**config.mk**
```make
export PLATFORM = asap7
export DESIGN_NAME = pipelined_ripple_adder
export DESIGN_NICKNAME = d
export VERILOG_FILES = /design/src/rtl/pipelined_ripple_adder.sv
export SDC_FILE = /design/constraint.sdc
export NUM_CORES = 1
export LEC_CHECK = 0
export ABC_AREA = 1
export BUFFER_PORTS_ARGS = -buffer_cell BUFx4_ASAP7_75t_R
export CAP_MARGIN = 20
export CORE_MARGIN = 2.5
export CORE_UTILIZATION = 45
export CORNER = TC
export CTS_CLUSTER_SIZE = 30
export DETAILED_ROUTE_END_ITERATION = 8
export PLACE_DENSITY = 0.66
export SYNTH_ARGS = -nofsm -noshare
export SYNTH_HDL_FRONTEND = slang
export SYNTH_SLANG_ARGS = --single-unit
```
**constraint.sdc**
```tcl
# times in ps, capacitances in fF
create_clock -name clk -period 640 [get_ports clk]
set_input_delay 128 -clock clk [delete_from_list [all_inputs] [get_ports clk]]
set_output_delay 128 -clock clk [all_outputs]
set_load 2 [all_outputs]
```
**src/rtl/pipelined_ripple_adder.sv**
```systemverilog
//------------------------------------------------------------------------------
// Module      : pipelined_ripple_adder
// Description : WIDTH-bit add/subtract unit built from SEG-bit ripple segments
//               with registered inter-segment carries, operand skew, result
//               deskew, valid pipeline, global stall and signed-overflow flag.
// Revision    : 1.0 - initial release
//------------------------------------------------------------------------------
`default_nettype none

module pipelined_ripple_adder #(
  parameter int WIDTH = 16,
  parameter int SEG   = 4
) (
  input  logic             clk,
  input  logic             rst,
  input  logic             en,
  input  logic             in_valid,
  input  logic             sub,
  input  logic [WIDTH-1:0] a,
  input  logic [WIDTH-1:0] b,
  input  logic             cin,
  output logic [WIDTH-1:0] sum,
  output logic             cout,
  output logic             ovf,
  output logic             out_valid
);

  localparam int NSTAGES = WIDTH / SEG;

  if (WIDTH % SEG != 0) begin : g_param_check
    $error("pipelined_ripple_adder: WIDTH must be a multiple of SEG");
  end

  // Subtraction is a + ~b + 1, so the segments only ever add.
  logic [WIDTH-1:0] w_b_eff;
  logic             w_c0;

  assign w_b_eff = sub ? ~b : b;
  assign w_c0    = sub | cin;

  wire  [SEG-1:0]     w_seg_out [NSTAGES];
  wire  [NSTAGES-1:0] w_cy;
  wire                w_ovf;
  logic [NSTAGES-1:0] r_valid;

  always_ff @(posedge clk or negedge rst) begin
    if (!rst) begin
      r_valid <= '0;
    end else if (en) begin
      r_valid[0] <= in_valid;
      for (int s = 1; s < NSTAGES; s++) begin
        r_valid[s] <= r_valid[s-1];
      end
    end
  end

  for (genvar k = 0; k < NSTAGES; k++) begin : g_seg
    logic [SEG-1:0] w_op_a;
    logic [SEG-1:0] w_op_b;
    logic           w_cin;
    logic [SEG-1:0] w_sum;
    logic [SEG:0]   w_c;
    logic           r_cy;
    logic [SEG-1:0] r_dsk [NSTAGES-k];

    if (k == 0) begin : g_in
      assign w_op_a = a[SEG-1:0];
      assign w_op_b = w_b_eff[SEG-1:0];
      assign w_cin  = w_c0;
    end else begin : g_skew
      // k-deep operand delay so this slice meets the carry from segment k-1
      logic [SEG-1:0] r_a [k];
      logic [SEG-1:0] r_b [k];

      always_ff @(posedge clk or negedge rst) begin
        if (!rst) begin
          for (int j = 0; j < k; j++) begin
            r_a[j] <= '0;
            r_b[j] <= '0;
          end
        end else if (en) begin
          r_a[0] <= a[k*SEG +: SEG];
          r_b[0] <= w_b_eff[k*SEG +: SEG];
          for (int j = 1; j < k; j++) begin
            r_a[j] <= r_a[j-1];
            r_b[j] <= r_b[j-1];
          end
        end
      end

      assign w_op_a = r_a[k-1];
      assign w_op_b = r_b[k-1];
      assign w_cin  = w_cy[k-1];
    end

    always_comb begin
      w_c    = '0;
      w_sum  = '0;
      w_c[0] = w_cin;
      for (int i = 0; i < SEG; i++) begin
        w_sum[i]   = w_op_a[i] ^ w_op_b[i] ^ w_c[i];
        w_c[i+1]   = (w_op_a[i] & w_op_b[i]) | (w_c[i] & (w_op_a[i] ^ w_op_b[i]));
      end
    end

    // r_dsk[0] is the segment's own stage register; the rest is deskew.
    always_ff @(posedge clk or negedge rst) begin
      if (!rst) begin
        r_cy <= 1'b0;
        for (int j = 0; j < NSTAGES - k; j++) begin
          r_dsk[j] <= '0;
        end
      end else if (en) begin
        r_cy     <= w_c[SEG];
        r_dsk[0] <= w_sum;
        for (int j = 1; j < NSTAGES - k; j++) begin
          r_dsk[j] <= r_dsk[j-1];
        end
      end
    end

    assign w_seg_out[k] = r_dsk[NSTAGES-1-k];
    assign w_cy[k]      = r_cy;

    if (k == NSTAGES - 1) begin : g_flags
      // b is already inverted in subtract mode, so this holds for both modes.
      logic r_ovf;

      always_ff @(posedge clk or negedge rst) begin
        if (!rst) begin
          r_ovf <= 1'b0;
        end else if (en) begin
          r_ovf <= w_c[SEG] ^ w_c[SEG-1];
        end
      end

      assign w_ovf = r_ovf;
    end
  end

  always_comb begin
    sum = '0;
    for (int k = 0; k < NSTAGES; k++) begin
      sum[k*SEG +: SEG] = w_seg_out[k];
    end
  end

  assign cout      = w_cy[NSTAGES-1];
  assign ovf       = w_ovf;
  assign out_valid = r_valid[NSTAGES-1];

endmodule

`default_nettype wire

```
**asap7_excerpts/config.mk**
```make
# Excerpt of asap7/config.mk
# A value set with ?= is a default, which the design's own settings replace.
export DONT_USE_CELLS          = *x1p*_ASAP7* *xp*_ASAP7*
export DONT_USE_CELLS          += SDF* ICG*
export IO_PLACER_H             ?= M4
export IO_PLACER_V             ?= M5
export MIN_ROUTING_LAYER       ?= M2
export MIN_CLK_ROUTING_LAYER   ?= M4
export MAX_ROUTING_LAYER       ?= M7
```
**asap7_excerpts/tech.lef**
```lef
# Excerpt of asap7/lef/asap7_tech_1x_201209.lef
LAYER M1
  TYPE ROUTING ;
  DIRECTION VERTICAL ;
  PITCH 0.036 ;
  WIDTH 0.018 ;
END M1
LAYER M2
  TYPE ROUTING ;
  DIRECTION HORIZONTAL ;
  WIDTH 0.018 ;
  PITCH 0.045 0.036 ;
END M2
LAYER M3
  TYPE ROUTING ;
  DIRECTION VERTICAL ;
  PITCH 0.036 ;
  WIDTH 0.018 ;
END M3
LAYER M4
  TYPE ROUTING ;
  DIRECTION HORIZONTAL ;
  PITCH 0.048 ;
  WIDTH 0.024 ;
END M4
LAYER M5
  TYPE ROUTING ;
  DIRECTION VERTICAL ;
  PITCH 0.048 ;
  WIDTH 0.024 ;
END M5
LAYER M6
  TYPE ROUTING ;
  DIRECTION HORIZONTAL ;
  PITCH 0.064 ;
  WIDTH 0.032 ;
END M6
LAYER M7
  TYPE ROUTING ;
  DIRECTION VERTICAL ;
  PITCH 0.064 ;
  WIDTH 0.032 ;
  TYPE ROUTING ;
  DIRECTION VERTICAL ;
END M7
# Excerpt of asap7/lef/asap7sc7p5t_28_R_1x_220121a.lef
SITE asap7sc7p5t
  CLASS CORE ;
  SIZE 0.054 BY 0.270 ;
END asap7sc7p5t
```
**asap7_excerpts/setRC.tcl**
```tcl
# Excerpt of asap7/setRC.tcl
# Resistance in kohm and capacitance in fF, per um of wire. Final timing uses extracted values instead.
set_layer_rc -layer M2 -resistance 4.62311E-02 -capacitance 1.84542E-01
set_layer_rc -layer M3 -resistance 3.63251E-02 -capacitance 1.53955E-01
set_layer_rc -layer M4 -resistance 2.03083E-02 -capacitance 1.89434E-01
set_layer_rc -layer M5 -resistance 1.93005E-02 -capacitance 1.71593E-01
set_layer_rc -layer M6 -resistance 1.18619E-02 -capacitance 1.76146E-01
set_layer_rc -layer M7 -resistance 1.25311E-02 -capacitance 1.47030E-01
set_wire_rc -signal -resistance 3.23151E-02 -capacitance 1.73323E-01
set_wire_rc -clock -resistance 5.13971E-02 -capacitance 1.44549E-01
```
**asap7_excerpts/cells.lib**
```liberty
/* An excerpt, not the whole library; the values are those that the flow read. Cells: for some kinds
   of gate, the type with the most instances after synthesis (run 1). Some cells of the worst setup
   path after layout (run 1) are included. Delay tables are given for some arcs of that path. Of an
   arc's conditions, only those that set its delay on the path are kept. Units and nominal
   conditions, the same in each file, are given once. Everything else is left out. */
/* asap7/lib/NLDM/asap7sc7p5t_AO_RVT_TT_nldm_211120.lib.gz */
library (asap7sc7p5t_AO_RVT_TT_nldm_211120) {
  delay_model : table_lookup;
  capacitive_load_unit (1,ff);
  leakage_power_unit : "1pW";
  time_unit : "1ps";
  voltage_unit : "1V";
  input_threshold_pct_fall : 50;
  input_threshold_pct_rise : 50;
  nom_temperature : 25;
  nom_voltage : 0.7;
  output_threshold_pct_fall : 50;
  output_threshold_pct_rise : 50;
  slew_lower_threshold_pct_fall : 10;
  slew_lower_threshold_pct_rise : 10;
  slew_upper_threshold_pct_fall : 90;
  slew_upper_threshold_pct_rise : 90;
  operating_conditions (PVT_0P7V_25C) {
    process : 1;
    temperature : 25;
    voltage : 0.7;
  }
  lu_table_template (delay_template_7x7_x1) {
    variable_1 : input_net_transition;
    variable_2 : total_output_net_capacitance;
  }
  cell (AO21x1_ASAP7_75t_R) {
    area : 0.08748;
    leakage_power () {
      value : 121.333;
    }
    pin (Y) {
      direction : output;
      function : "(A1 * A2) + (B)";
      timing () {
        related_pin : "B";
        timing_sense : positive_unate;
        timing_type : combinational;
        when : "(!A1 * A2)";
        cell_fall (delay_template_7x7_x1) {
          index_1 ("5, 10, 20, 40, 80, 160, 320");
          index_2 ("0.72, 1.44, 2.88, 5.76, 11.52, 23.04, 46.08");
          values ( \
            "20.81, 23.8612, 29.1279, 38.7999, 57.5879, 94.9455, 169.559", \
            "22.0584, 25.1099, 30.3734, 40.0511, 58.8442, 96.2096, 170.819", \
            "24.6174, 27.6486, 32.9208, 42.6057, 61.4042, 98.7667, 173.379", \
            "28.9417, 32.0751, 37.433, 47.1668, 65.987, 103.329, 177.942", \
            "35.149, 38.4277, 43.9538, 53.8348, 72.8262, 110.203, 184.794", \
            "44.1108, 47.6239, 53.3742, 63.4855, 82.4563, 120.003, 194.66", \
            "57.3373, 61.3034, 67.5283, 77.9373, 96.9572, 134.506, 209.271" \
          );
        }
      }
    }
    pin (A1) {
      direction : input;
      capacitance : 0.556025;
      rise_capacitance : 0.556025;
      fall_capacitance : 0.547479;
    }
    pin (A2) {
      direction : input;
      capacitance : 0.57002;
      rise_capacitance : 0.57002;
      fall_capacitance : 0.56961;
    }
    pin (B) {
      direction : input;
      capacitance : 0.570737;
      rise_capacitance : 0.56451;
      fall_capacitance : 0.570737;
    }
  }
}
/* asap7/lib/NLDM/asap7sc7p5t_INVBUF_RVT_TT_nldm_220122.lib.gz */
library (asap7sc7p5t_INVBUF_RVT_TT_nldm_211120) {
  lu_table_template (delay_template_7x7_x1) {
    variable_1 : input_net_transition;
    variable_2 : total_output_net_capacitance;
  }
  cell (INVx1_ASAP7_75t_R) {
    area : 0.04374;
    leakage_power () {
      value : 51.1588;
    }
    pin (Y) {
      direction : output;
      function : "!A";
    }
    pin (A) {
      direction : input;
      capacitance : 0.619928;
      rise_capacitance : 0.619928;
      fall_capacitance : 0.619647;
    }
  }
  cell (INVx4_ASAP7_75t_R) {
    area : 0.08748;
    pin (Y) {
      direction : output;
      function : "!A";
      timing () {
        related_pin : "A";
        timing_sense : negative_unate;
        timing_type : combinational;
        cell_rise (delay_template_7x7_x1) {
          index_1 ("5, 10, 20, 40, 80, 160, 320");
          index_2 ("2.88, 5.76, 11.52, 23.04, 46.08, 92.16, 184.32");
          values ( \
            "6.55403, 9.49216, 15.3197, 26.7619, 49.6712, 95.5237, 187.193", \
            "8.37148, 11.3026, 17.0486, 28.6026, 51.5135, 97.305, 188.964", \
            "11.1416, 14.9496, 20.9625, 32.5006, 55.386, 101.008, 192.745", \
            "14.9641, 20.2065, 28.0286, 40.0879, 62.8896, 108.81, 200.505", \
            "20.1329, 27.3178, 38.2356, 54.0581, 77.8081, 123.72, 214.89", \
            "27.1464, 37.1948, 52.3909, 74.2495, 105.985, 154.366, 245.071", \
            "36.9191, 50.6586, 71.3231, 102.13, 146.419, 210.227, 306.471" \
          );
        }
      }
    }
    pin (A) {
      direction : input;
      capacitance : 2.33645;
      rise_capacitance : 2.3361;
      fall_capacitance : 2.33645;
    }
  }
}
/* asap7/lib/NLDM/asap7sc7p5t_SEQ_RVT_TT_nldm_220123.lib */
library (asap7sc7p5t_SEQ_RVT_TT_nldm_220123) {
  cell (DFFASRHQNx1_ASAP7_75t_R) {
    area : 0.37908;
    leakage_power () {
      value : 288.555;
    }
    pin (QN) {
      direction : output;
      function : "IQN";
    }
    pin (CLK) {
      direction : input;
      capacitance : 0.462899;
      rise_capacitance : 0.462899;
      fall_capacitance : 0.461096;
    }
    pin (D) {
      direction : input;
      capacitance : 0.561679;
      rise_capacitance : 0.561679;
      fall_capacitance : 0.558755;
    }
    pin (RESETN) {
      direction : input;
      capacitance : 0.73979;
      rise_capacitance : 0.73979;
      fall_capacitance : 0.737324;
    }
    pin (SETN) {
      direction : input;
      capacitance : 1.07945;
      rise_capacitance : 1.07724;
      fall_capacitance : 1.07945;
    }
    ff (IQN,IQNN) {
      clear : "!SETN";
      clocked_on : "CLK";
      next_state : "!D";
      preset : "!RESETN";
    }
  }
}
```
* Cells and area after synthesis (run 1), for the excerpt's cell types
Cells by type:
- DFFASRHQNx1 | number 97, total area 36.771 um2
- INVx1 | number 86, total area 3.762 um2
- AO21x1 | number 83, total area 7.261 um2
- INVx4 | number 1, total area 0.087 um2
- other types (15) | number 181, total area 19.858 um2
- total | number 448, total area 67.739 um2

* Cell delays on the worst setup path of the routed design (run 1)
Extracted parasitics: loads include the wires, and delays are computed at the effective capacitance, not at the whole load.
Start of the path: kind input port to flip-flop, arrival at the input port 128.0 ps
Arcs:
- BUFx4 | arc A->Y, edge in and out fall->fall, wire delay to the input 0.1 ps, input slew 0.3 ps, output load 23.67 fF, arc delay 41.0 ps, output arrival 169.1 ps
- INVx4 | arc A->Y, edge in and out fall->rise, wire delay to the input 7.7 ps, input slew 57.4 ps, output load 103.44 fF, arc delay 95.8 ps, output arrival 272.6 ps
- NOR2x1 | arc B->Y, edge in and out rise->fall, wire delay to the input 74.8 ps, input slew 340.4 ps, output load 0.72 fF, arc delay 37.6 ps, output arrival 385.0 ps
- AO21x1 | arc B->Y, edge in and out fall->fall, wire delay to the input 0.0 ps, input slew 47.5 ps, output load 0.76 fF, arc delay 30.3 ps, output arrival 415.3 ps
End of the path: arrival 415.3 ps, data required time 695.9 ps, slack 280.6 ps

==> impl_metrics.csv, run 1 <==
group,metric,value,unit
cts,cts.sinks,97,
cts,cts_buffer_depth,2,
cts,root_buffer,"BUFx4",
yosys,synth_cells,448,
cts,path_clk_slew,26,ps
place,dp.cells,654,
critical_path,crit_fanout,107,
power,p_per_area,5510,nW/µm²
critical_path,end_kind,"flip-flop",
yosys,synth_commonest_cells,"97 x DFFASRHQNx1, 86 x INVx1, 83 x AO21x1, 83 x NOR2x1, 18 x BUFx2",
yosys,ys_types,19,
sta,tightest_slew,343,ps
finish,nets,631,
finish,instances_no_fill,668,
sta,hold_slack,58.9,ps
floorplanning,die_x,17.3,µm
critical_path,arrival,415,ps
global_route,grt_pass1_wl,1760,µm
run,drv_cap,0,
yosys,ys_ff_latch,97,
yosys,synth_top_area_cell,"DFFASRHQNx1",
status,status,"complete, but fails checks",
yosys,synth_seq_area_share,54.3,%
finish,area_delta_synth_final,15.6,%
yosys,synthArstFlopShare,100,%
sta,setup-tns-final,0,ps
cts,clock_latency,64,ps
floorplanning,dieArea,298,µm²
cts,cts_made_buffers,9,
cts,post_cts_resized,0,
sta,finalCritPeriodShare,56.2,%
sta,finalSetupViolCount,0,
finish,drive_above_1_share,15.7,%
min_path,min-delay-start,"r_valid[1]$_DFFE_PN0P_",
floorplanning,ios,57,
yosys,synth_top_area_share,54.3,%
critical_path,criticalPathCategory,"in -> reg",
finish,fin_util,54.0,%
yosys,yosys-top-cells-area,"DFFASRHQNx1 54%, AO21x1 11%, NOR2x1 11%",
critical_path,timing.rr.end,"g_seg[3].r_dsk[3]$_DFFE_PN0P_",
min_path,hold_depth,1,
sta,max_freq,2780,MHz
critical_path,reg2reg_from,"g_seg[3].w_op_a[0]$_DFFE_PN0P_",
sta,rsz0062_at_grt,"no",
sta,period_needed,359,ps
min_path,hold_path_end,"r_valid[1]$_DFFE_PN0P_",
floorplanning,core,145,µm²
route,viasPerCell,5.55,
critical_path,critPathRequiredTime,696,ps
route,drt_pass1_iterations,4,
status,violations,"max-slew violations",
power,vdd_drop_max,1280,µV
cts,htree_levels,3,
critical_path,critPathLaunchType,"input port",
cts,cts_hold_buffers,0,
yosys,synthFlopType,"DFFASRHQNx1",
critical_path,r2r_slack,300,ps
critical_path,ff2ff_path_depth,10,
sta,hold_viol_final,0,
route,wirelength,1040,µm
sta,slew_violations,38,
floorplanning,start_util,46.7,%
sta,fin_skew,4.32,ps
route,drt_iter0_drc,106,
global_route,grt_util_all_layers,4.45,%
route,drc,0,
place,hpwl,731,µm
yosys,avgSynthCellArea,0.151,µm²
place,io_buffers,56,
cts,cts_tree,"done",
cts,postCtsSetupBuffers,0,
yosys,synth.most_common_cell,"DFFASRHQNx1",
yosys,yosysWarnings,1,
finish,diodes,0,
global_route,grt_max_degree,108,
global_route,grt_pass1_vias,3528,
global_route,grt_overflow_total,0,
place,place_congestion,0.524,
sta,slew_headroom,-7.12,%
min_path,hold_class,"reg -> reg",
floorplanning,fp-row-count,44,
route,vias,3705,
yosys,netlist_area,67.7,µm²
route,ant_nets,0,
route,wl_per_cell,1.56,µm
floorplanning,die_y,17.3,µm
power,p_leak,44.0,nW
-- metal layers --
metal  vias up  track usage [%]  share of wire [%]  wire length, µm
M1        1448                -                  -                -
M6           0                0                  0                0
M5           0             1.93                4.5               47
M4          39             2.16                 10              106
M7           -                0                  0                0
M3         165             7.82                 45              473
M2        2053             10.1                 40              413
-- power breakdown --
| group | switching, W | internal, W | leakage, nW | total, W |
|---|---|---|---|---|
| Combinational | 0.0000677 | 0.0000635 | 25.7 | 0.000131 |
| Clock | 0.0000546 | 0.0000424 | 1.97 | 0.0000970 |
| Sequential | 0.0000161 | 0.000187 | 16.4 | 0.000203 |
| Total | 0.000138 | 0.000293 | 44.0 | 0.000431 |
-- final cells by class --
cell class	count	area (µm²)
Sequential cell	97	36.8
Clock buffer	12	1.44
Tap cell	88	2.57
Fill cell	772	66.7
Multi-Input combinational cell	228	23.5
Timing Repair Buffer	57	5.80
Clock inverter	2	0.160
Tie cell	97	4.24
Inverter	87	3.85
-- worst max-delay path by stage --
stage          startpoint  depth (start not counted)  slack [ps]                                  to
4_1_cts               sub                          9         284      g_seg[0].r_dsk[15]$_DFFE_PN0P_
6_report               en                          4         281  g_seg[3].g_skew.r_a[5]$_DFFE_PN0P_
3_5_place_dp          sub                          9         215      g_seg[0].r_dsk[15]$_DFFE_PN0P_
5_1_grt               sub                          9         268      g_seg[0].r_dsk[15]$_DFFE_PN0P_
2_1_floorplan         sub                         10         226      g_seg[0].r_dsk[15]$_DFFE_PN0P_
3_3_place_gp          sub                          9         222      g_seg[0].r_dsk[15]$_DFFE_PN0P_
-- layout by cell type, fill, tap and decap left out --
master | Yosys | layout
OAI21x1 | 13 | 13
AOI21x1 | 1 | 1
XOR2x2 | 3 | 3
NOR2x1 | 83 | 83
XNOR2x2 | 14 | 14
TIEHIx1 | 1 | 97
DFFASRHQNx1 | 97 | 97
BUFx4 | 0 | 65
AO21x1 | 83 | 83
INVx1 | 86 | 86
BUFx8 | 0 | 3
AND2x2 | 1 | 1
INVx4 | 1 | 2
INVx3 | 0 | 1
OR2x2 | 1 | 1
BUFx3 | 6 | 1
FAx1 | 16 | 16
NAND2x1 | 13 | 13
-- registers in the layout, summed over array words and instances (netlist names) --
| name | count |
|---|---|
| g_seg.r_dsk | 28 |
| g_seg.w_op_a | 8 |
| g_seg.g_skew.r_a | 16 |
| r_valid | 4 |
| g_seg.g_skew.r_b | 16 |
| cout | 1 |
| g_seg.w_op_b | 8 |
| g_seg.r_cy | 3 |
| ovf | 1 |
| sum | 12 |
-- kinds of logic after synthesis --
group                      synth area share [%]
DFF                                        54.3
adders and majority gates                  4.82
buffers and inverters                      11.0
and+or+nand+nor                            12.7
xor gates and xnor gates                   4.02
other                                    0.0646
AOI/OAI and AO/OA                          13.1
-- worst max-delay path: stages --
cell	delay, ps
BUFx4	41
INVx4	96
NOR2x1	38
AO21x1	30
-- stage by stage --
stage / setup WS [ps] / instance area [µm²] / total power, W
final: 281 / 78.3 / 0.000431
after global routing: 268 / 78.3 / 0.000450
after CTS: 284 / 78.3 / 0.000436
after detailed placement: 215 / 76.7 / 0.000340
after floorplan: 226 / 71.9 / 0.000313
after global placement: 222 / 76.7 / 0.000338
Power figures use the tool's default switching activity.
==> inputs of run 2 (changes only) <==
- ABC_AREA: 1 -> 0
- clock period: 640 -> 350 ps (I/O delays scaled with it)
==> run 2 against run 1 <==
Against the previous run: the run now ends clean; area after synthesis grew 2.6%; sequential power is 98% higher; clock skew is 0.63 ps higher; largest cell class unchanged; sequential cell count is the same; count of clock-buffer cells in the layout is 1 lower; critical endpoint is now ovf$_DFFE_PN0P_; die area is 1.8% higher; non-clock buffer count rose by 10; largest power group unchanged.
==> impl_metrics.csv, run 2 <==
group,metric,value,unit
status,status,"finished clean",
global_route,grt_overflow_total,0,
yosys,synth_seq_area_share,52.9,%
floorplanning,die_y,17.4,µm
cts,cts_tree,"done",
global_route,grt_pass1_vias,3596,
critical_path,cp_slowest_cell,"DFFASRHQNx1",
sta,hold_slack,18.7,ps
yosys,synthFlopType,"DFFASRHQNx1",
floorplanning,start_util,46.3,%
sta,finalCritPeriodShare,96.8,%
critical_path,critPathLaunchType,"flip-flop",
yosys,synth_commonest_cells,"99 x INVx1, 97 x DFFASRHQNx1, 82 x NAND2x1, 82 x OA21x2, 16 x FAx1",
yosys,ys_ff_latch,97,
critical_path,end_kind,"flip-flop",
yosys,synth_cells,461,
power,vdd_drop_max,2680,µV
place,io_buffers,56,
critical_path,ff2ff_path_depth,11,
sta,tightest_slew,151,ps
place,place_congestion,0.525,
cts,cts.sinks,97,
critical_path,reg2reg_from,"g_seg[2].r_cy$_DFFE_PN0P_",
min_path,hold_class,"in -> async",
floorplanning,fp-row-count,45,
finish,top_register,"g_seg.r_dsk",
floorplanning,core,150,µm²
yosys,synth.most_common_cell,"INVx1",
route,drc,0,
global_route,grt_util_all_layers,4.56,%
sta,rsz0062_at_grt,"yes",
cts,clock_latency,66,ps
yosys,synth_top_area_cell,"DFFASRHQNx1",
sta,finalSetupViolCount,0,
critical_path,criticalPathCategory,"reg -> reg",
finish,layout_common_cells,"97 x DFFASRHQNx1, 97 x TIEHIx1, 96 x INVx1",
finish,area_delta_synth_final,16.4,%
route,drt_iter0_drc,117,
finish,nFillCells,788,
finish,instances_no_fill,694,
cts,path_clk_slew,29,ps
route,wl_per_cell,1.57,µm
finish,regArea,36.8,µm²
critical_path,crit_top_cell,"FAx1",
route,drt_pass1_iterations,3,
critical_path,crit_fanout,2,
cts,root_buffer,"BUFx4",
sta,slew_violations,0,
power,p_per_area,10300,nW/µm²
place,hpwl,790,µm
critical_path,arrival,387,ps
floorplanning,die_x,17.4,µm
cts,cts_buffer_depth,2,
critical_path,worst-path-buf-inv,4,
yosys,netlist_area,69.5,µm²
route,viasPerCell,5.53,
finish,largest_reg_flops,28,
critical_path,max_stage_delay,63,ps
yosys,avgSynthCellArea,0.151,µm²
sta,period_needed,339,ps
finish,diodes,0,
finish,multi_input_area,24.3,µm²
run,drv_cap,0,
cts,htree_levels,3,
route,vias,3840,
finish,largest_registers,"g_seg.r_dsk x28, g_seg.g_skew.r_a x16, g_seg.g_skew.r_b x16",
global_route,grt_pass1_wl,1770,µm
floorplanning,ios,57,
yosys,yosys-top-cells-area,"DFFASRHQNx1 53%, OA21x2 12%, NAND2x1 10%",
sta,hold_viol_final,0,
yosys,synth_top_area_share,52.9,%
route,wirelength,1090,µm
finish,nets,653,
finish,drive_above_1_share,30.0,%
yosys,yosysWarnings,1,
sta,max_freq,2950,MHz
power,p_leak,49.6,nW
critical_path,path_cells,"INVx2 > FAx1 > INVx1 > FAx1 > INVx1 > FAx1 > INVx1 > FAx1 > XNOR2x2 > NAND2x1 > OA21x2",
critical_path,critPathTopFamily,"adder cells",
route,ant_nets,0,
critical_path,r2r_slack,11,ps
global_route,grt_max_degree,58,
cts,cts_made_buffers,9,
sta,slew_headroom,52.8,%
critical_path,timing.rr.end,"ovf$_DFFE_PN0P_",
yosys,synthArstFlopShare,100,%
place,dp.cells,676,
floorplanning,dieArea,304,µm²
yosys,ys_types,17,
sta,fin_skew,4.94,ps
critical_path,critPathRequiredTime,398,ps
==> run 2: routing by layer <==
metal	GRT usage (%)	vias to the layer above	routed length, µm	part of all wire [%]
M7	0	-	0	0
M6	0	0	0	0
M5	2.35	0	61	5.6
M4	1.82	48	80	7.3
M3	8.47	142	524	48
M2	9.82	2163	423	39
M1	-	1487	-	-
==> run 2: kinds of logic (layout without fill, tap and decap cells) <==
logic type	Yosys count	after routing	synth area share [%]
buf+inv	135	182	12.0
simple gates	98	98	12.3
compound gates	97	97	13.9
flops	97	97	52.9
xor+xnor	17	17	4.03
fa+ha+maj	16	16	4.70
other cells	1	97	0.0629
==> run 2: how the worst max path moves through the flow <==
stage	startpoint	end	slack, ps	cells after the start
after floorplan	sub	g_seg[0].r_dsk[15]$_DFFE_PN0P_	4	10
after global placement	sub	g_seg[0].r_dsk[15]$_DFFE_PN0P_	10	9
after detailed placement	sub	g_seg[0].r_dsk[15]$_DFFE_PN0P_	7	9
after CTS	g_seg[3].w_op_a[0]$_DFFE_PN0P_	ovf$_DFFE_PN0P_	2	11
after global routing	g_seg[2].r_cy$_DFFE_PN0P_	ovf$_DFFE_PN0P_	-5	11
final	g_seg[2].r_cy$_DFFE_PN0P_	ovf$_DFFE_PN0P_	11	11
==> run 2: where the power goes <==
part	switching [W]	leakage, nW	internal [W]	total (W)
sequential	0.0000324	18.1	0.000369	0.000402
clock	0.000108	1.62	0.0000581	0.000166
combinational	0.000126	29.9	0.000140	0.000266
==> run 2: cell type report <==
type                    count  area share [%]
flip-flops and latches     97            45.5
tie cells                  97            5.25
well taps                  90            3.24
inverters                  99            5.41
clock inverters             5           0.469
multi-input cells         228            30.1
clock buffers              11            1.32
repair buffers             67            8.78
==> run 2: through the flow <==
step                total power, W  util [%]  setup WS [ps]  instance area [µm²]  TNS [ps]
finish                    0.000833      53.8           11.2                 80.9         0
global route              0.000867      53.8          -5.27                 80.9     -5.27
CTS                       0.000838      53.7           1.84                 80.7         0
detailed placement        0.000675      52.7           7.11                 79.2         0
global placement          0.000673      52.7           10.4                 79.2         0
floorplan                 0.000624         -           3.91                 73.7         0
==> run 2: what timing repair did <==
action | in CTS | in global routing
gates resized for setup | 0 | 3
hold buffers | 0 | 0
endpoints found under the setup margin | 0 | 1
setup buffers | 0 | 2
==> inputs of run 3 (changes only) <==
- clock period: 350 -> 371 ps (I/O delays scaled with it)
==> run 3 against run 2 <==
Against the previous run: clock skew rose by 0.42 ps; wire length decreased by 0.37%; sequential cell count is the same; cell area barely moved; register-to-register slack improved by 12 ps; die area unchanged; non-clock buffer count decreased by 2; worst setup slack better by 12 ps; critical endpoint unchanged; largest cell class unchanged.
==> impl_metrics.csv, run 3 (synthesized netlist as in run 2, its figures left out) <==
group,metric,value,unit
finish,layout_common_cells,"99 x INVx1, 97 x DFFASRHQNx1, 97 x TIEHIx1",
status,status,"finished clean",
sta,hold_viol_final,0,
sta,setup-tns-final,0,ps
sta,rsz0062_at_grt,"no",
finish,top_register,"g_seg.r_dsk",
cts,clock_latency,67,ps
floorplanning,dieArea,304,µm²
route,wirelength,1090,µm
cts,cts_hold_buffers,0,
place,place_area,79.0,µm²
global_route,grt_pass1_wl,1800,µm
route,drc,0,
cts,cts.sinks,97,
route,drt_iter0_drc,131,
power,power_frac_comb,30.3,%
sta,period_needed,348,ps
cts,post_cts_resized,0,
cts,root_buffer,"BUFx4",
floorplanning,die_x,17.4,µm
sta,slew_violations,0,
route,wl_per_cell,1.57,µm
cts,postCtsSetupBuffers,0,
cts,cts_tree,"done",
cts,cts_made_buffers,9,
finish,largest_reg_flops,28,
finish,area_delta_synth_final,16.5,%
global_route,grt_overflow_total,0,
power,switching_power,0.000251,W
critical_path,end_kind,"flip-flop",
power,pwr-share-clk,23.4,%
finish,largest_registers,"g_seg.r_dsk x28, g_seg.g_skew.r_a x16, g_seg.g_skew.r_b x16",
global_route,grt_pass1_vias,3666,
route,vias,3840,
cts,cts_buffer_depth,2,
power,pwr-share-seq,46.4,%
finish,final_common_cell,"INVx1",
power,p_per_area,10100,nW/µm²
sta,slew_headroom,51.9,%
global_route,grt_max_degree,62,
floorplanning,fp-row-count,45,
critical_path,crit_fanout,2,
sta,finalSetupViolCount,0,
place,hpwl,792,µm
floorplanning,ios,57,
floorplanning,die_y,17.4,µm
critical_path,critPathRequiredTime,419,ps
route,drt_pass1_iterations,3,
run,drv_cap,0,
sta,tightest_slew,154,ps
place,io_buffers,56,
min_path,hold_class,"in -> async",
cts,path_clk_slew,29,ps
finish,design_area,80.9,µm²
place,place_congestion,0.536,
sta,max_freq,2870,MHz
finish,nets,651,
power,switching_share,30.7,%
floorplanning,core,150,µm²
route,ant_nets,0,
cts,htree_levels,3,
critical_path,criticalPathCategory,"reg -> reg",
route,viasPerCell,5.55,
power,p_leak,49.8,nW
power,internal_power,0.000566,W
sta,finalCritPeriodShare,93.8,%
global_route,grt_util_all_layers,4.62,%
sta,hold_slack,24.6,ps
critical_path,arrival,396,ps
critical_path,critPathLaunchType,"flip-flop",
finish,diodes,0,
floorplanning,start_util,46.3,%
finish,drive_above_1_share,29.2,%
sta,fin_skew,5.36,ps
power,vdd_drop_max,2290,µV
run 3: final timing paths:
| path | slack (ps) | cells after the start | start | to |
|---|---|---|---|---|
| setup / recovery | 23 | 11 | g_seg[3].w_op_a[0]$_DFFE_PN0P_ | ovf$_DFFE_PN0P_ |
| hold / removal | 25 | 1 | rst | sum[4]$_DFFE_PN0P_ |
| setup reg to reg | 23 | 11 | g_seg[3].w_op_a[0]$_DFFE_PN0P_ | ovf$_DFFE_PN0P_ |
| hold reg to reg | 65 | 2 | g_seg[0].r_dsk[8]$_DFFE_PN0P_ | g_seg[0].r_dsk[4]$_DFFE_PN0P_ |
| max in group asynchronous | 237 | 2 | rst | g_seg[2].r_dsk[7]$_DFFE_PN0P_ |
| min in group clk | 30 | 2 | a[6] | g_seg[1].g_skew.r_a[2]$_DFFE_PN0P_ |
run 3: layout make-up:
cell class	count	area, µm²
clock buffer	13	1.68
clock inverter	3	0.233
fill	789	69.3
inverter	99	4.33
multi-input combinational	228	24.3
sequential	97	36.8
tap	90	2.62
tie	97	4.24
timing repair buffer	65	6.75
run 3: critical path, cell delays in order (launching register included):
cell	delay, ps
DFFASRHQNx1	59
INVx1	17
FAx1	26
INVx1	17
FAx1	22
INVx1	17
FAx1	32
INVx1	20
FAx1	36
XNOR2x2	45
NAND2x1	11
OA21x2	26
run 3: metal layers:
layer  track usage [%]  up-vias  part of all wire (%)  wire, µm
M1                   -     1481                     -         -
M3                8.71      144                    48       522
M7                   0        -                     0         0
M4                1.82       44                   8.3        90
M2                9.72     2171                    38       408
M6                   0        0                     0         0
M5                2.44        0                   5.8        63
run 3: power groups by stage:
stage	Combinational (W)	Clock, W	Sequential (W)
6_report	0.000247	0.000191	0.000379
5_1_grt	0.000263	0.000202	0.000382
4_1_cts	0.000251	0.000194	0.000379
3_5_place_dp	0.000249	0	0.000388
3_3_place_gp	0.000247	0	0.000387
2_1_floorplan	0.000205	0	0.000384
run 3: stage by stage:
step                util (%)  setup slack, ps  total power, W  instances
floorplan                  -             20.7        0.000589        557
global placement        52.6             24.9        0.000634        676
detailed placement      52.6             19.6        0.000637        676
CTS                     53.9             22.0        0.000823        692
global route            53.9             5.56        0.000847        692
finish                  53.9             23.1        0.000816        692
